$ cat src/rtl/rv_pkg.sv
// rv_pkg: shared core widths for the register-file writeback path.
package rv_pkg;
    localparam int XLEN       = 32;
    localparam int REG_ADDR_W = 5;
    localparam int NREG       = 32;
endpackage

$ cat src/rtl/rr_arbiter.sv
// rr_arbiter: one-hot round-robin grant with a pointer that advances past the winner.
module rr_arbiter #(
    parameter int N = 3
) (
    input  logic         clk,
    input  logic         rst,
    input  logic [N-1:0] valid,
    input  logic         flush,
    output logic [N-1:0] grant
);
    localparam int PW = N > 1 ? $clog2(N) : 1;

    logic [PW-1:0] ptr_q, ptr_d, gidx;
    logic          found;

    always_comb begin
        grant = '0;
        gidx  = '0;
        found = 1'b0;
        for (int k = 0; k < N; k++) begin
            if (!found && valid[(int'(ptr_q) + k) % N]) begin
                grant[(int'(ptr_q) + k) % N] = 1'b1;
                gidx  = PW'((int'(ptr_q) + k) % N);
                found = 1'b1;
            end
        end
        // Grants are suppressed while reset is held, not just on the next edge.
        if (!rst || flush) begin
            grant = '0;
            found = 1'b0;
        end
        ptr_d = flush ? '0 : !found ? ptr_q : (gidx == PW'(N - 1)) ? '0 : gidx + 1'b1;
    end

    always_ff @(posedge clk or negedge rst) begin
        if (!rst) ptr_q <= '0;
        else      ptr_q <= ptr_d;
    end
endmodule

$ cat src/rtl/reg_wb_arbiter.sv
// reg_wb_arbiter: arbitrates writeback requesters onto one register-file write port
// and tracks pending destination registers in a busy scoreboard.
module reg_wb_arbiter import rv_pkg::*; #(
    parameter int NREQ = 3,
    parameter int XLEN = rv_pkg::XLEN
) (
    input  logic                         clk,
    input  logic                         rst,
    input  logic [NREQ-1:0]              req_valid,
    input  logic [NREQ*REG_ADDR_W-1:0]   req_addr,
    input  logic [NREQ*XLEN-1:0]         req_data,
    output logic [NREQ-1:0]              req_ready,
    input  logic                         alloc_valid,
    input  logic [REG_ADDR_W-1:0]        alloc_addr,
    input  logic                         flush,
    output logic                         writepass,
    output logic [REG_ADDR_W-1:0]        waddr,
    output logic [XLEN-1:0]              wdata,
    output logic [NREG-1:0]              busy
);
    logic                  wp_q, wp_d;
    logic [REG_ADDR_W-1:0] waddr_q, waddr_d, sel_addr;
    logic [XLEN-1:0]       wdata_q, wdata_d, sel_data;
    logic [NREG-1:0]       busy_q, busy_d;

    rr_arbiter #(.N(NREQ)) u_rr (
        .clk   (clk),
        .rst   (rst),
        .valid (req_valid),
        .flush (flush),
        .grant (req_ready)
    );

    always_comb begin
        sel_addr = '0;
        sel_data = '0;
        for (int i = 0; i < NREQ; i++) begin
            if (req_ready[i]) begin
                sel_addr = req_addr[i*REG_ADDR_W +: REG_ADDR_W];
                sel_data = req_data[i*XLEN +: XLEN];
            end
        end
        // x0 writes are consumed but never reach the register file.
        wp_d    = |req_ready && sel_addr != '0;
        waddr_d = |req_ready ? sel_addr : waddr_q;
        wdata_d = |req_ready ? sel_data : wdata_q;
        busy_d  = busy_q;
        if (wp_q) busy_d[waddr_q] = 1'b0;
        if (alloc_valid && alloc_addr != '0) busy_d[alloc_addr] = 1'b1;
        if (flush) busy_d = '0;
        busy_d[0] = 1'b0;
    end

    always_ff @(posedge clk or negedge rst) begin
        if (!rst) begin
            wp_q    <= 1'b0;
            waddr_q <= '0;
            wdata_q <= '0;
            busy_q  <= '0;
        end else begin
            wp_q    <= wp_d;
            waddr_q <= waddr_d;
            wdata_q <= wdata_d;
            busy_q  <= busy_d;
        end
    end

    assign writepass = wp_q;
    assign waddr     = waddr_q;
    assign wdata     = wdata_q;
    assign busy      = busy_q;
endmodule

$ cat config.mk
export PLATFORM = ihp-sg13g2
export DESIGN_NAME = reg_wb_arbiter
export DESIGN_NICKNAME = d
export VERILOG_FILES = /design/src/rtl/rv_pkg.sv /design/src/rtl/rr_arbiter.sv /design/src/rtl/reg_wb_arbiter.sv
export SDC_FILE = /design/constraint.sdc
export NUM_CORES = 1
export LEC_CHECK = 0
export BUFFER_PORTS_ARGS = -buffer_cell sg13g2_buf_2
export CORE_ASPECT_RATIO = 1.2
export CORE_UTILIZATION = 43
export DETAILED_ROUTE_END_ITERATION = 16
export PLACE_DENSITY = 0.75
export SLEW_MARGIN = 10
export SYNTH_ARGS = -nofsm -noshare
export SYNTH_HDL_FRONTEND = slang
export SYNTH_HIERARCHICAL = 1
export SYNTH_SLANG_ARGS = --single-unit
$ cat constraint.sdc
create_clock -name clk -period 1.2 [get_ports clk]
set_input_delay 0.06 -clock clk [delete_from_list [all_inputs] [get_ports clk]]
set_output_delay 0.06 -clock clk [all_outputs]
set_load 0.1 [all_outputs]
After elaboration in Yosys (flattened, before gate mapping)
Index checks and enable logic that the tools add are counted.
Widths: inputs -> output; s select.
{"block": "word_totals", "ff_bits": 71, "latchBits": 0, "mem_bits_rw": 0, "rom_bits": 0, "input_bits": 123, "out_inout_bits": 73, "wordCells": 86, "n_memories": 0}
{"block": "classes", "addsub": 3, "mul": 0, "div_mod_pow": 3, "order_cmp": 10, "eq_ne": 1, "n_shift": 0, "mux": 42, "n_bitwise": 5, "reduce_logical": 17}
{"cell": "$mux 32", "n": 6}
{"cell": "$ge 32x1->1 const B", "n": 3}
{"cell": "$lt 32x4->1 const B", "n": 3}
{"cell": "$mod 32x3->32 const B", "n": 2}
{"cell": "$and 32x32->32", "n": 1}
{"cell": "$mod 3x3->32 const B", "n": 1}
{"cell": "$not 32->32", "n": 1}
{"cell": "$or 32x32->32", "n": 1}
{"cell": "$mux 1", "n": 15}
{"cell": "$mux 5", "n": 3}
{"cell": "$lt 5x6->1 const B", "n": 2}
{"cell": "$mux 2", "n": 6}
{"cell": "$mux 3", "n": 4}
{"cell": "$demux 1 s5", "n": 2}
{"cell": "$ge 5x1->1 const B", "n": 2}
{"cell": "$reduce_bool 5->1", "n": 2}
{"cell": "$logic_and 1x1->1", "n": 9}
{"cell": "$bmux 1 s2", "n": 3}
{"cell": "$demux 1 s2", "n": 3}
{"cell": "$or 3x3->3", "n": 2}
{"cell": "$add 2x1->3 const B", "n": 1}
{"cell": "$add 2x2->3 const B", "n": 1}
{"cell": "$logic_not 1->1", "n": 3}
{"cell": "$reduce_or 3->1", "n": 1}
{"cell": "other kinds (4)", "n": 4}

Longest topological paths before layout
Gate-level depths: netlist of the first run.
{"block": "logic_depth", "word_depth": 17, "ltp_mapped": 9, "ltp_nobuf": 7}

By module
The synthesis of the first run kept the hierarchy.
{"module": "reg_wb_arbiter", "n_inst": 1, "cells_each": 449, "area_each_um2": 7123.2, "seq_area_each_um2": 3380.2}
{"module": "rr_arbiter", "n_inst": 1, "cells_each": 27, "area_each_um2": 337.5, "seq_area_each_um2": 98.0}

Worst setup path after synthesis of the first run
No wires, ideal clock.
{"block": "synth_path", "path_kind": "reg-to-reg", "start": "register u_rr.ptr_q[1]", "end": "register wdata_q[10] (netlist: wdata[10])", "setup_ps": 123, "arrival_ps": 1740, "required_ps": 1077, "path_slack_ps": -664, "path_stages_with_launch": 9, "path_buffers": 2, "period_less_slack_ps": 1864, "path_cell_list": "dfrbpq_1 > nand2b_1 > a21o_1 > a21oi_1 > buf_8 > buf_1 > a221oi_1 > a21oi_1 > a21oi_2"}
{"block": "synth_between", "elab_cells_between_ends": 45, "cone_classes": "2 x add/sub; 3 x div; 6 x order compare; 24 x mux; 2 x bitwise; 8 x reduce/logical"}
{"item": "start, declared", "line_no": "rr_arbiter.sv:13", "rtl": "logic [PW-1:0] ptr_q, ptr_d, gidx;"}
{"item": "start signal, assigned", "line_no": "rr_arbiter.sv:37", "rtl": "else ptr_q <= ptr_d;"}
{"item": "parallel branches: the longest is 10 deep, another holds $mod 32x3->32"}
{"item": "$mux 3 *", "line_no": "rr_arbiter.sv:21", "rtl": "if (!found && valid[(int'(ptr_q) + k) % N]) begin"}
{"item": "$mux 3 *", "line_no": "rr_arbiter.sv:28", "rtl": "if (!rst || flush) begin"}
{"item": "net req_ready[2]", "line_no": "reg_wb_arbiter.sv:12", "rtl": "output logic [NREQ-1:0] req_ready,"}
{"item": "$reduce_or 3->1 / $mux 32 (equally long branches)", "line_no": "reg_wb_arbiter.sv:46, reg_wb_arbiter.sv:38"}
{"item": "end signal, assigned", "line_no": "reg_wb_arbiter.sv:63", "rtl": "wdata_q <= wdata_d;"}
{"item": "end, declared", "line_no": "reg_wb_arbiter.sv:23", "rtl": "logic [XLEN-1:0] wdata_q, wdata_d, sel_data;"}
Mark *: on every way through the listed nets, which the timed path passes. The select of a mux whose other input is x is not followed.
A chain may end at the register's enable or synchronous reset.

Final worst setup path of the first run
{"block": "layout_path", "start": "register u_rr.ptr_q[1]", "end": "register waddr_q[4] (netlist: waddr[4])"}
{"block": "layout_between", "elab_chain_len": 15, "elab_cells_between_ends": 45, "cone_classes": "2 x add/sub; 3 x div; 6 x order compare; 24 x mux; 2 x bitwise; 8 x reduce/logical"}
{"item": "parallel branches: the longest is 10 deep, another holds $mod 32x3->32"}
{"item": "$mux 3 *", "line_no": "rr_arbiter.sv:21"}
{"item": "$mux 3 *", "line_no": "rr_arbiter.sv:28"}
{"item": "$mux 5 (3 in a row)", "line_no": "reg_wb_arbiter.sv:38", "rtl": "if (req_ready[i]) begin"}
{"item": "end signal, assigned", "line_no": "reg_wb_arbiter.sv:62", "rtl": "waddr_q <= waddr_d;"}
{"item": "end, declared", "line_no": "reg_wb_arbiter.sv:22", "rtl": "logic [REG_ADDR_W-1:0] waddr_q, waddr_d, sel_addr;"}
Mark *: on every way between the ends. The select of a mux whose other input is x is not followed.

==> qor.csv, run 1 <==
metric,value,unit
min_period,1.303,ns
crit_type,reg -> reg,
cts_sinks,71,
antenna_left,0,
clk_transition_reported_paths,0.03,ns
worstPathMaxFanout,8,
portBuffers,194,
nWellTaps,0,
cp_slowest_cell,dfrbpq_2,
crit_path_cell_trace,"buf_8, nand3b_1, o21ai_1, nor2_2, buf_8, buf_1, nor3_2, buf_4, buf_8, a21o_1",
clockBufferDepth,2,
drv_fanout,1,
leakage,441.4,nW
syn_avg_cell_area,15.67,sq um
tightestPinTransition,0.3214,ns
crit_family,buffers and inverters,
max_stage_delay,0.19,ns
clk_latency,0.29,ns
fin_util,0.6892,
wl,22.45,mm
routabilityCongestion,0.6239,
core.rowCount,37,
drtPass1Iterations,4,
cts_max_level,4,
die_area,27830,sq um
hpwl,17.02,mm
finalWorstSetupSlack,-0.1031,ns
synthesis.nets,599,
rsz0062_at_grt,yes,
initial_core_util,0.4463,
grt_pass1_wl,33.34,mm
irDropWorstVdd,17670,uV
synthCells,476,
die_w,155.2,microns
end_kind,flip-flop,
clock_skew,0.005463,ns
core,16720,sq um
max_slew_margin,0.8718,
setup_viol,40,
area_growth,54.43,%
drt_iter0_drc,370,
critPathBufInv,5,
crit_top_cell,buf_8,
fin_hold_ws,0.02214,ns
grt_max_degree,17,
yosys_warnings,4,
dp_cells,708,
synthDistinctLibCells,30,
io_pins,196,
ys_top_cells_by_area,"dfrbpq_1 47%, a21oi_1 9.1%, a221oi_1 6.4%",
via_per_inst,5.963,
diodes,0,
synth-seq-cells,71,
wl_per_cell,28.31,microns
drive_above_1_share,0.3897,
critPathLaunchType,flip-flop,
fin_crit_sh,1.086,
metal4WireLength,1.267,mm
required,1.37,ns
cts_tree,done,
total_power,0.009057,W
min_path_type,in -> reg,
drv_cap,0,
synth_top_area_share,0.4662,
grt.total_usage,0.1071,
dieHeight,179.3,microns
syn_area,7461,sq um
metal2_length,11.19,mm
nNetsFinal,903,
yosysTopAreaCell,dfrbpq_1,
drv_slew,0,
run_status,"finished, violations left",
max_freq,767.4,MHz
power_density,786.1,nW/um^2
final_cells,793,
vias,4729,
clockRootBuffer,buf_8,
cts-buffers-inserted,17,
first_global_vias,4772,
arrival,1.47,ns
synth-seq-area-share,0.4662,
overflow,0,
violations,"max-fanout violations, negative setup slack",
antenna_found_initial,0,
metal3_length,9.966,mm
drc,0,
hold_violations,0,
-- worst reg2reg max path, stage delays in order (launching register included) --
cell      delay (ns)
dfrbpq_2        0.19
buf_8           0.07
nand3b_1        0.13
o21ai_1         0.10
nor2_2          0.09
buf_8           0.10
buf_1           0.08
nor3_2          0.09
buf_4           0.14
buf_8           0.09
a21o_1          0.09
-- cells in the final DEF, fill, tap and decap left out, drive strengths merged, types with 11 or more instances in the layout --
master,instances
dfrbpq,71
a21oi,103
dlygate4sd3,32
inv,85
o21ai,33
buf,306
nor2,36
nor3,11
nand2,44
a221oi,33
-- synthesized netlist by cell type, drive strengths merged --
cell and number:
nand2 44, nor2b 6, a21o 6, tielo 1
nand2b 6, a221oi 33, and2 1, and3 1
or3 1, buf 30, dfrbpq 71, inv 76
nand3 3, nand3b 9, o21ai 33, a22oi 4
nor3 11, nor4 1, nor2 36, a21oi 103
-- stage by stage --
step           setup WS, ns  area, sq um  TNS [ns]
2_1_floorplan       -0.2201         7508    -7.609
3_3_place_gp       0.002196         9694         0
3_5_place_dp       -0.04963         9694   -0.3513
4_1_cts            -0.01963        11270  -0.05928
5_1_grt             -0.1893        11520    -5.789
6_report            -0.1031        11520    -2.908
-- final timing paths --
check | slack [ns] | startpoint | endpoint | cells past startpoint
setup reg to reg | -0.10 | u_rr/ptr_q[1]$_DFFE_PN0P_ | waddr[4]$_DFFE_PN0P_ | 10
hold reg to reg | 0.29 | wdata[4]$_DFFE_PN0P_ | wdata[4]$_DFFE_PN0P_ | 2
hold / removal | 0.02 | req_data[88] | wdata[24]$_DFFE_PN0P_ | 3
min in group asynchronous | 0.31 | rst | busy[12]$_DFF_PN0_ | 3
setup / recovery | -0.10 | u_rr/ptr_q[1]$_DFFE_PN0P_ | waddr[4]$_DFFE_PN0P_ | 10
max in group asynchronous | 0.34 | rst | busy[4]$_DFF_PN0_ | 5
-- routing by layer --
layer | up-vias | GRT usage | part of all wire
Metal1 | 2302 | - | -
Metal2 | 2227 | 0.2676 | 0.50
Metal3 | 194 | 0.1692 | 0.44
Metal4 | 6 | 0.003647 | 0.056
Metal5 | - | 0 | 0.0011
-- state kept, by name (all words and copies together) (netlist names) --
register    cells
wdata          32
busy           31
waddr           5
writepass       1
u_rr/ptr_q      2
-- area by class of cell --
cell class                 count  area [sq um]
fill                         766          5195
timing repair buffer         315          3661
sequential                    71          3482
multi-input combinational    298          3115
clock buffer                  23         792.9
inverter                      76         413.7
clock inverter                 9         48.99
tie                            1         7.258
-- where the power goes --
| part | switching, W | internal, W | total [W] |
|---|---|---|---|
| registers | 0.000147 | 0.00359 | 0.00374 |
| clock network | 0.000838 | 0.00207 | 0.00291 |
| logic | 0.00173 | 0.000679 | 0.00241 |
-- kinds of logic after synthesis --
family	after synthesis	share of synthesized area
AOI/OAI and AO/OA	179	0.2660
buffers and inverters	106	0.1211
DFF	71	0.4662
other	1	0.0009728
and+or+nand+nor	119	0.1457
-- timing repair --
action | in CTS | in global routing
resized for setup | 17 | 15
pin swaps | 4 | 9
setup buffers | 13 | 10
setup endpoints to repair | 36 | 41
hold buffers | 32 | 0
hold endpoints to repair | 33 | 0
Power figures use the tool's default switching activity.
==> run 2: changes to the inputs <==
- TNS_END_PERCENT: default -> 50
==> qor.csv, run 2 (synthesized netlist as in run 1, its figures left out) <==
metric,value,unit,change
required,1.37,ns,about the same
wl_per_cell,27.52,microns,was 28.31 microns
drv_slew,0,,unchanged
rrSetupSlack,-0.1,ns,was -0.10 ns
drv_fanout,1,,unchanged
leakage,446.7,nW,was 441.4 nW
pwr-share-seq,0.415,,was 0.413
nNetsFinal,906,,was 903
crit_family,compound AO/OA/AOI/OAI gates,,was buffers and inverters
min_delay_worst_endpoint,waddr[1]$_DFFE_PN0P_,,was wdata[24]$_DFFE_PN0P_
diodes,0,,unchanged
rsz0062_at_grt,yes,,unchanged
wl,21.74,mm,was 22.45 mm
crit_top_cell,buf_8,,unchanged
min_path_type,in -> reg,,unchanged
grt_pass1_wl,32.62,mm,was 33.34 mm
vias,4629,,was 4729
max_stage_delay,0.20,ns,was 0.19 ns
fill_cells,780,,was 766
io_pins,196,,unchanged
multiInputGateArea,3114,sq um,was 3115 sq um
drive_above_1_share,0.3911,,was 0.3897
grt.total_usage,0.1046,,was 0.1071
largest_reg_flops,32,,unchanged
first_global_vias,4692,,was 4772
end_kind,flip-flop,,unchanged
core.rowCount,37,,unchanged
crit_type,reg -> reg,,unchanged
setup_viol,39,,was 40
clk_latency,0.29,ns,about the same
violations,"max-fanout violations, negative setup slack",,unchanged
antenna_found_initial,0,,unchanged
drc,0,,unchanged
path_depth,10,,unchanged
crit_path_cell_trace,"nor2b_2, o21ai_1, and2_2, buf_8, buf_8, buf_8, nor2_1, a221oi_1, a21oi_1, a21oi_2",,"was buf_8, nand3b_1, o21ai_1, nor2_2, buf_8, buf_1, nor3_2, buf_4, buf_8, a21o_1"
p_sw,0.002724,W,was 0.002717 W
cts-buffers-inserted,17,,unchanged
seqCellArea,3482,sq um,unchanged
fin_util,0.6752,,was 0.6892
holdCritStartpoint,req_addr[11],,was req_data[88]
clockBufferDepth,2,,unchanged
routabilityCongestion,0.6174,,was 0.6239
dieHeight,179.3,microns,unchanged
whs_path_depth,3,,unchanged
critPathBufInv,3,,was 5
grt_max_degree,17,,unchanged
intPower,0.006290,W,was 0.006340 W
run_status,"finished, violations left",,unchanged
cts_tree,done,,unchanged
combPwrFrac,0.269,,was 0.266
die_area,27830,sq um,unchanged
clockRootBuffer,buf_8,,unchanged
nWellTaps,0,,unchanged
hold_violations,0,,unchanged
cts_sinks,71,,unchanged
cts_max_level,4,,unchanged
portBuffers,194,,unchanged
power_density,798.6,nW/um^2,was 786.1 nW/um^2
arrival,1.47,ns,about the same
finalWorstSetupSlack,-0.09924,ns,was -0.1031 ns
max_freq,769.7,MHz,was 767.4 MHz
fin_hold_ws,0.007214,ns,was 0.02214 ns
place_area,9615,sq um,was 9694 sq um
drtPass1Iterations,4,,unchanged
clock_skew,0.005334,ns,was 0.005463 ns
pre_cts_ws,-0.06886,ns,was -0.04963 ns
final_cell_mix,"210 x buf_2, 85 x inv_1, 69 x a21oi_1, 69 x dfrbpq_1, 52 x buf_1",,"was 200 x buf_2, 85 x inv_1, 69 x a21oi_1, 69 x dfrbpq_1, 54 x buf_1"
drv_cap,0,,unchanged
swShare,0.3021,,was 0.2999
final_area,11290,sq um,was 11520 sq um
ff2ff_path_depth,10,,unchanged
area_growth,51.29,%,was 54.43%
timing.rr.start,u_rr/ptr_q[0]$_DFFE_PN0P_,,was u_rr/ptr_q[1]$_DFFE_PN0P_
fin_crit_sh,1.083,,was 1.086
min_period,1.299,ns,was 1.303 ns
worstPathMaxFanout,8,,unchanged
overflow,0,,unchanged
cp_slowest_cell,dfrbpq_2,,unchanged
irDropWorstVdd,14310,uV,was 17670 uV
drt_iter0_drc,204,,was 370
final_common_cell,buf_2,,unchanged
critPathLaunchType,flip-flop,,unchanged
max_slew_margin,0.8697,,was 0.8718
die_w,155.2,microns,unchanged
clk_transition_reported_paths,0.03,ns,about the same
hpwl,16.67,mm,was 17.02 mm
core,16720,sq um,unchanged
r2r-end,wdata[5]$_DFFE_PN0P_,,was waddr[4]$_DFFE_PN0P_
via_per_inst,5.859,,was 5.963
initial_core_util,0.4463,,unchanged
tns,-2.041,ns,was -2.908 ns
tightestPinTransition,0.3267,ns,was 0.3214 ns
antenna_left,0,,unchanged
pwr-share-clk,0.316,,was 0.321
## run 2: changes by cell type in the layout (fill, tap and decap cells not counted)
cell           before  now
nand2b_2            2    1
dlygate4sd3_1      32   31
buf_8              22   16
nand2b_1            4    5
buf_4               5    4
buf_1              54   52
nor2b_1             3    2
nor2b_2             3    4
buf_16             25   22
buf_2             200  210
## run 2: final cells by class
cell class,instances,area share
Tie cell,1,0.0006430
Clock buffer,17,0.06639
Clock inverter,9,0.004340
Sequential cell,71,0.3085
Multi-Input combinational cell,298,0.2758
Timing Repair Buffer,318,0.3077
Inverter,76,0.03665
## run 2: how the worst max path moves through the flow
| stage | from | to | slack, ns |
|---|---|---|---|
| 5_1_grt | u_rr/ptr_q[0]$_DFFE_PN0P_ | wdata[18]$_DFFE_PN0P_ | -0.18 |
| 3_3_place_gp | rst | busy[12]$_DFF_PN0_ | -0.005 |
| 4_1_cts | u_rr/ptr_q[0]$_DFFE_PN0P_ | wdata[24]$_DFFE_PN0P_ | -0.05 |
| 6_report | u_rr/ptr_q[0]$_DFFE_PN0P_ | wdata[5]$_DFFE_PN0P_ | -0.1 |
| 2_1_floorplan | u_rr/ptr_q[1]$_DFFE_PN0P_ | writepass$_DFF_PN0_ | -0.22 |
| 3_5_place_dp | u_rr/ptr_q[0]$_DFFE_PN0P_ | wdata[4]$_DFFE_PN0P_ | -0.07 |
## run 2: timing repair
action,4_1_cts,5_1_grt
gates resized for setup,13,20
setup buffers,14,4
hold buffers,31,0
endpoints found under the hold margin,31,0
pin swaps,19,25
endpoints found under the setup margin,39,42
## run 2: stage by stage
| stage | cells | power [W] |
|---|---|---|
| after CTS | 788 | 0.008994 |
| after detailed placement | 717 | 0.006022 |
| after global routing | 790 | 0.009279 |
| final | 790 | 0.009014 |
| after floorplan | 476 | 0.005396 |
| after global placement | 717 | 0.005990 |
## run 2: layer usage
metal | GRT usage | vias up | wire (microns)
Metal5 | 0 | - | 10
Metal4 | 0 | 2 | 649
Metal3 | 0.1680 | 153 | 9935
Metal2 | 0.2609 | 2168 | 11150
Metal1 | - | 2306 | -
## run 2: power by group through the flow
stage          Sequential, W  Combinational [W]  Clock (W)
2_1_floorplan        0.00484           0.000557          0
3_3_place_gp         0.00375            0.00224          0
3_5_place_dp         0.00376            0.00226          0
4_1_cts              0.00374            0.00238    0.00288
5_1_grt              0.00377            0.00253    0.00298
6_report             0.00374            0.00242    0.00285
## run 2: worst min-delay path: stages
cell and delay (ns):
buf_2 0.05, a21oi_1 0.09, nand2_1 0.03
==> run 3: changes to the inputs <==
- PLACE_DENSITY: 0.75 -> 0.73
- clock period: 1.2 -> 1.3 ns (I/O delays scaled with it)
==> qor.csv, run 3 (synthesized netlist as in run 1, its figures left out) <==
metric,value,unit,change
wl,21.19,mm,was 21.74 mm
critPathLaunchType,flip-flop,,unchanged
hpwl,16.72,mm,was 16.67 mm
io_pins,196,,unchanged
cts_max_level,4,,unchanged
seqCellArea,3482,sq um,unchanged
wl_per_cell,27.38,microns,was 27.52 microns
power_density,757.1,nW/um^2,was 798.6 nW/um^2
clock_skew,0.005513,ns,was 0.005334 ns
portBuffers,194,,unchanged
antenna_left,0,,unchanged
multiInputGateArea,3088,sq um,was 3114 sq um
area_growth,46.52,%,was 51.29%
nNetsFinal,884,,was 906
clockRootBuffer,buf_8,,unchanged
max_freq,784.1,MHz,was 769.7 MHz
arrival,1.45,ns,was 1.47 ns
final_cell_mix,"206 x buf_2, 85 x inv_1, 73 x a21oi_1",,"was 210 x buf_2, 85 x inv_1, 69 x a21oi_1, 69 x dfrbpq_1, 52 x buf_1"
first_global_vias,4684,,was 4692
irDropWorstVdd,13170,uV,was 14310 uV
routabilityCongestion,0.6129,,was 0.6174
rsz0062_at_grt,yes,,unchanged
required,1.47,ns,was 1.37 ns
vias,4512,,was 4629
drv_cap,0,,unchanged
grt.total_usage,0.1027,,was 0.1046
drt_iter0_drc,270,,was 204
cts-buffers-inserted,17,,unchanged
grt_pass1_wl,31.98,mm,was 32.62 mm
initial_core_util,0.4463,,unchanged
antenna_found_initial,0,,unchanged
tns,0,ns,was -2.041 ns
crit_start,u_rr/ptr_q[0]$_DFFE_PN0P_,,unchanged
min_path_type,in -> reg,,unchanged
core.rowCount,37,,unchanged
tightestPinTransition,0.3334,ns,was 0.3267 ns
run_status,"finished, violations left",,unchanged
clockBufferDepth,2,,unchanged
grt_max_degree,17,,unchanged
cts_sinks,71,,unchanged
clk_transition_reported_paths,0.03,ns,about the same
die_area,27830,sq um,unchanged
worstPathMaxFanout,8,,unchanged
drv_slew,0,,unchanged
clk_latency,0.29,ns,about the same
die_w,155.2,microns,unchanged
hold_violations,0,,unchanged
dieHeight,179.3,microns,unchanged
drive_above_1_share,0.3786,,was 0.3911
crit_type,reg -> reg,,unchanged
diodes,0,,unchanged
final_cells,774,,was 790
max_slew_margin,0.8670,,was 0.8697
fin_crit_sh,0.9811,,was 1.083
dp_cells,710,,was 717
cts_tree,done,,unchanged
fill_cells,802,,was 780
min_period,1.275,ns,was 1.299 ns
nWellTaps,0,,unchanged
setup_viol,0,,was 39
drtPass1Iterations,4,,unchanged
drc,0,,unchanged
holdCritStartpoint,req_data[66],,was req_addr[11]
final_common_cell,buf_2,,unchanged
drv_fanout,1,,unchanged
violations,max-fanout violations,,"was max-fanout violations, negative setup slack"
via_per_inst,5.829,,was 5.859
core,16720,sq um,unchanged
overflow,0,,unchanged
largest_reg_flops,32,,unchanged
timing.rr.start,u_rr/ptr_q[0]$_DFFE_PN0P_,,unchanged
end_kind,flip-flop,,unchanged
leakage,464.0,nW,was 446.7 nW
==> run 3: cell count changes in the layout (fill, tap and decap cells not counted), sizes merged <==
cell	before	now
buf	304	291
dlygate4sd3	31	28
==> run 3: area by class of cell <==
| class | instances | area share |
|---|---|---|
| Sequential cell | 71 | 0.3185 |
| Timing Repair Buffer | 296 | 0.2835 |
| Multi-Input combinational cell | 298 | 0.2825 |
| Clock buffer | 23 | 0.07253 |
| Inverter | 76 | 0.03784 |
| Clock inverter | 9 | 0.004481 |
| Tie cell | 1 | 0.0006639 |
==> run 3: timing repair <==
item                                    CTS  global route
hold buffers                             28             0
setup buffers                             0             4
pin swaps                                 0            10
gates resized for setup                   1            15
hold endpoints to repair                 28             0
endpoints found under the setup margin    2            28
==> run 3: path summary, 6_finish.rpt <==
| kind | to | slack, ns | depth (start not counted) |
|---|---|---|---|
| max reg2reg | wdata[5]$_DFFE_PN0P_ | 0.02 | 9 |
| min reg2reg | wdata[13]$_DFFE_PN0P_ | 0.29 | 2 |
| max | wdata[5]$_DFFE_PN0P_ | 0.02 | 9 |
| min | wdata[2]$_DFFE_PN0P_ | 0.001 | 3 |
| min in group asynchronous | wdata[19]$_DFFE_PN0P_ | 0.16 | 2 |
| max in group asynchronous | waddr[0]$_DFFE_PN0P_ | 0.45 | 5 |
==> run 3: report_power, final <==
part / switching [W] / total, W / internal [W]
clock: 0.000785 / 0.00270 / 0.00191
sequential: 0.000125 / 0.00344 / 0.00331
combinational: 0.00158 / 0.00214 / 0.000567
==> run 3: metrics by stage <==
stage	power [W]	setup slack (ns)	hold slack, ns	area (sq um)	util
5_1_grt	0.008545	-0.02190	0.009039	10930	0.6540
4_1_cts	0.008300	0.009649	0.001147	10850	0.6491
6_report	0.008277	0.02457	0.001170	10930	0.6540
3_3_place_gp	0.005514	0.06623	0.2591	9549	0.5713
3_5_place_dp	0.005541	0.006640	0.2718	9549	0.5713
2_1_floorplan	0.004981	-0.1201	0.1177	7508	-
==> run 3: worst max-delay path: stages (launching register included) <==
cell and delay, ns:
dfrbpq_2 0.20, nand2b_1 0.08, and3_1 0.12, and2_2 0.17, buf_8 0.11, buf_8 0.08, nor2_1 0.05, a221oi_1 0.20
a21oi_1 0.09, a21oi_2 0.06
==> run 3: routing by layer <==
layer / up-vias / global-route usage / wire [microns]
Metal5: - / 0 / 54
Metal4: 4 / 0.001989 / 701
Metal3: 152 / 0.1665 / 9659
Metal2: 2099 / 0.2523 / 10780
Metal1: 2257 / - / -
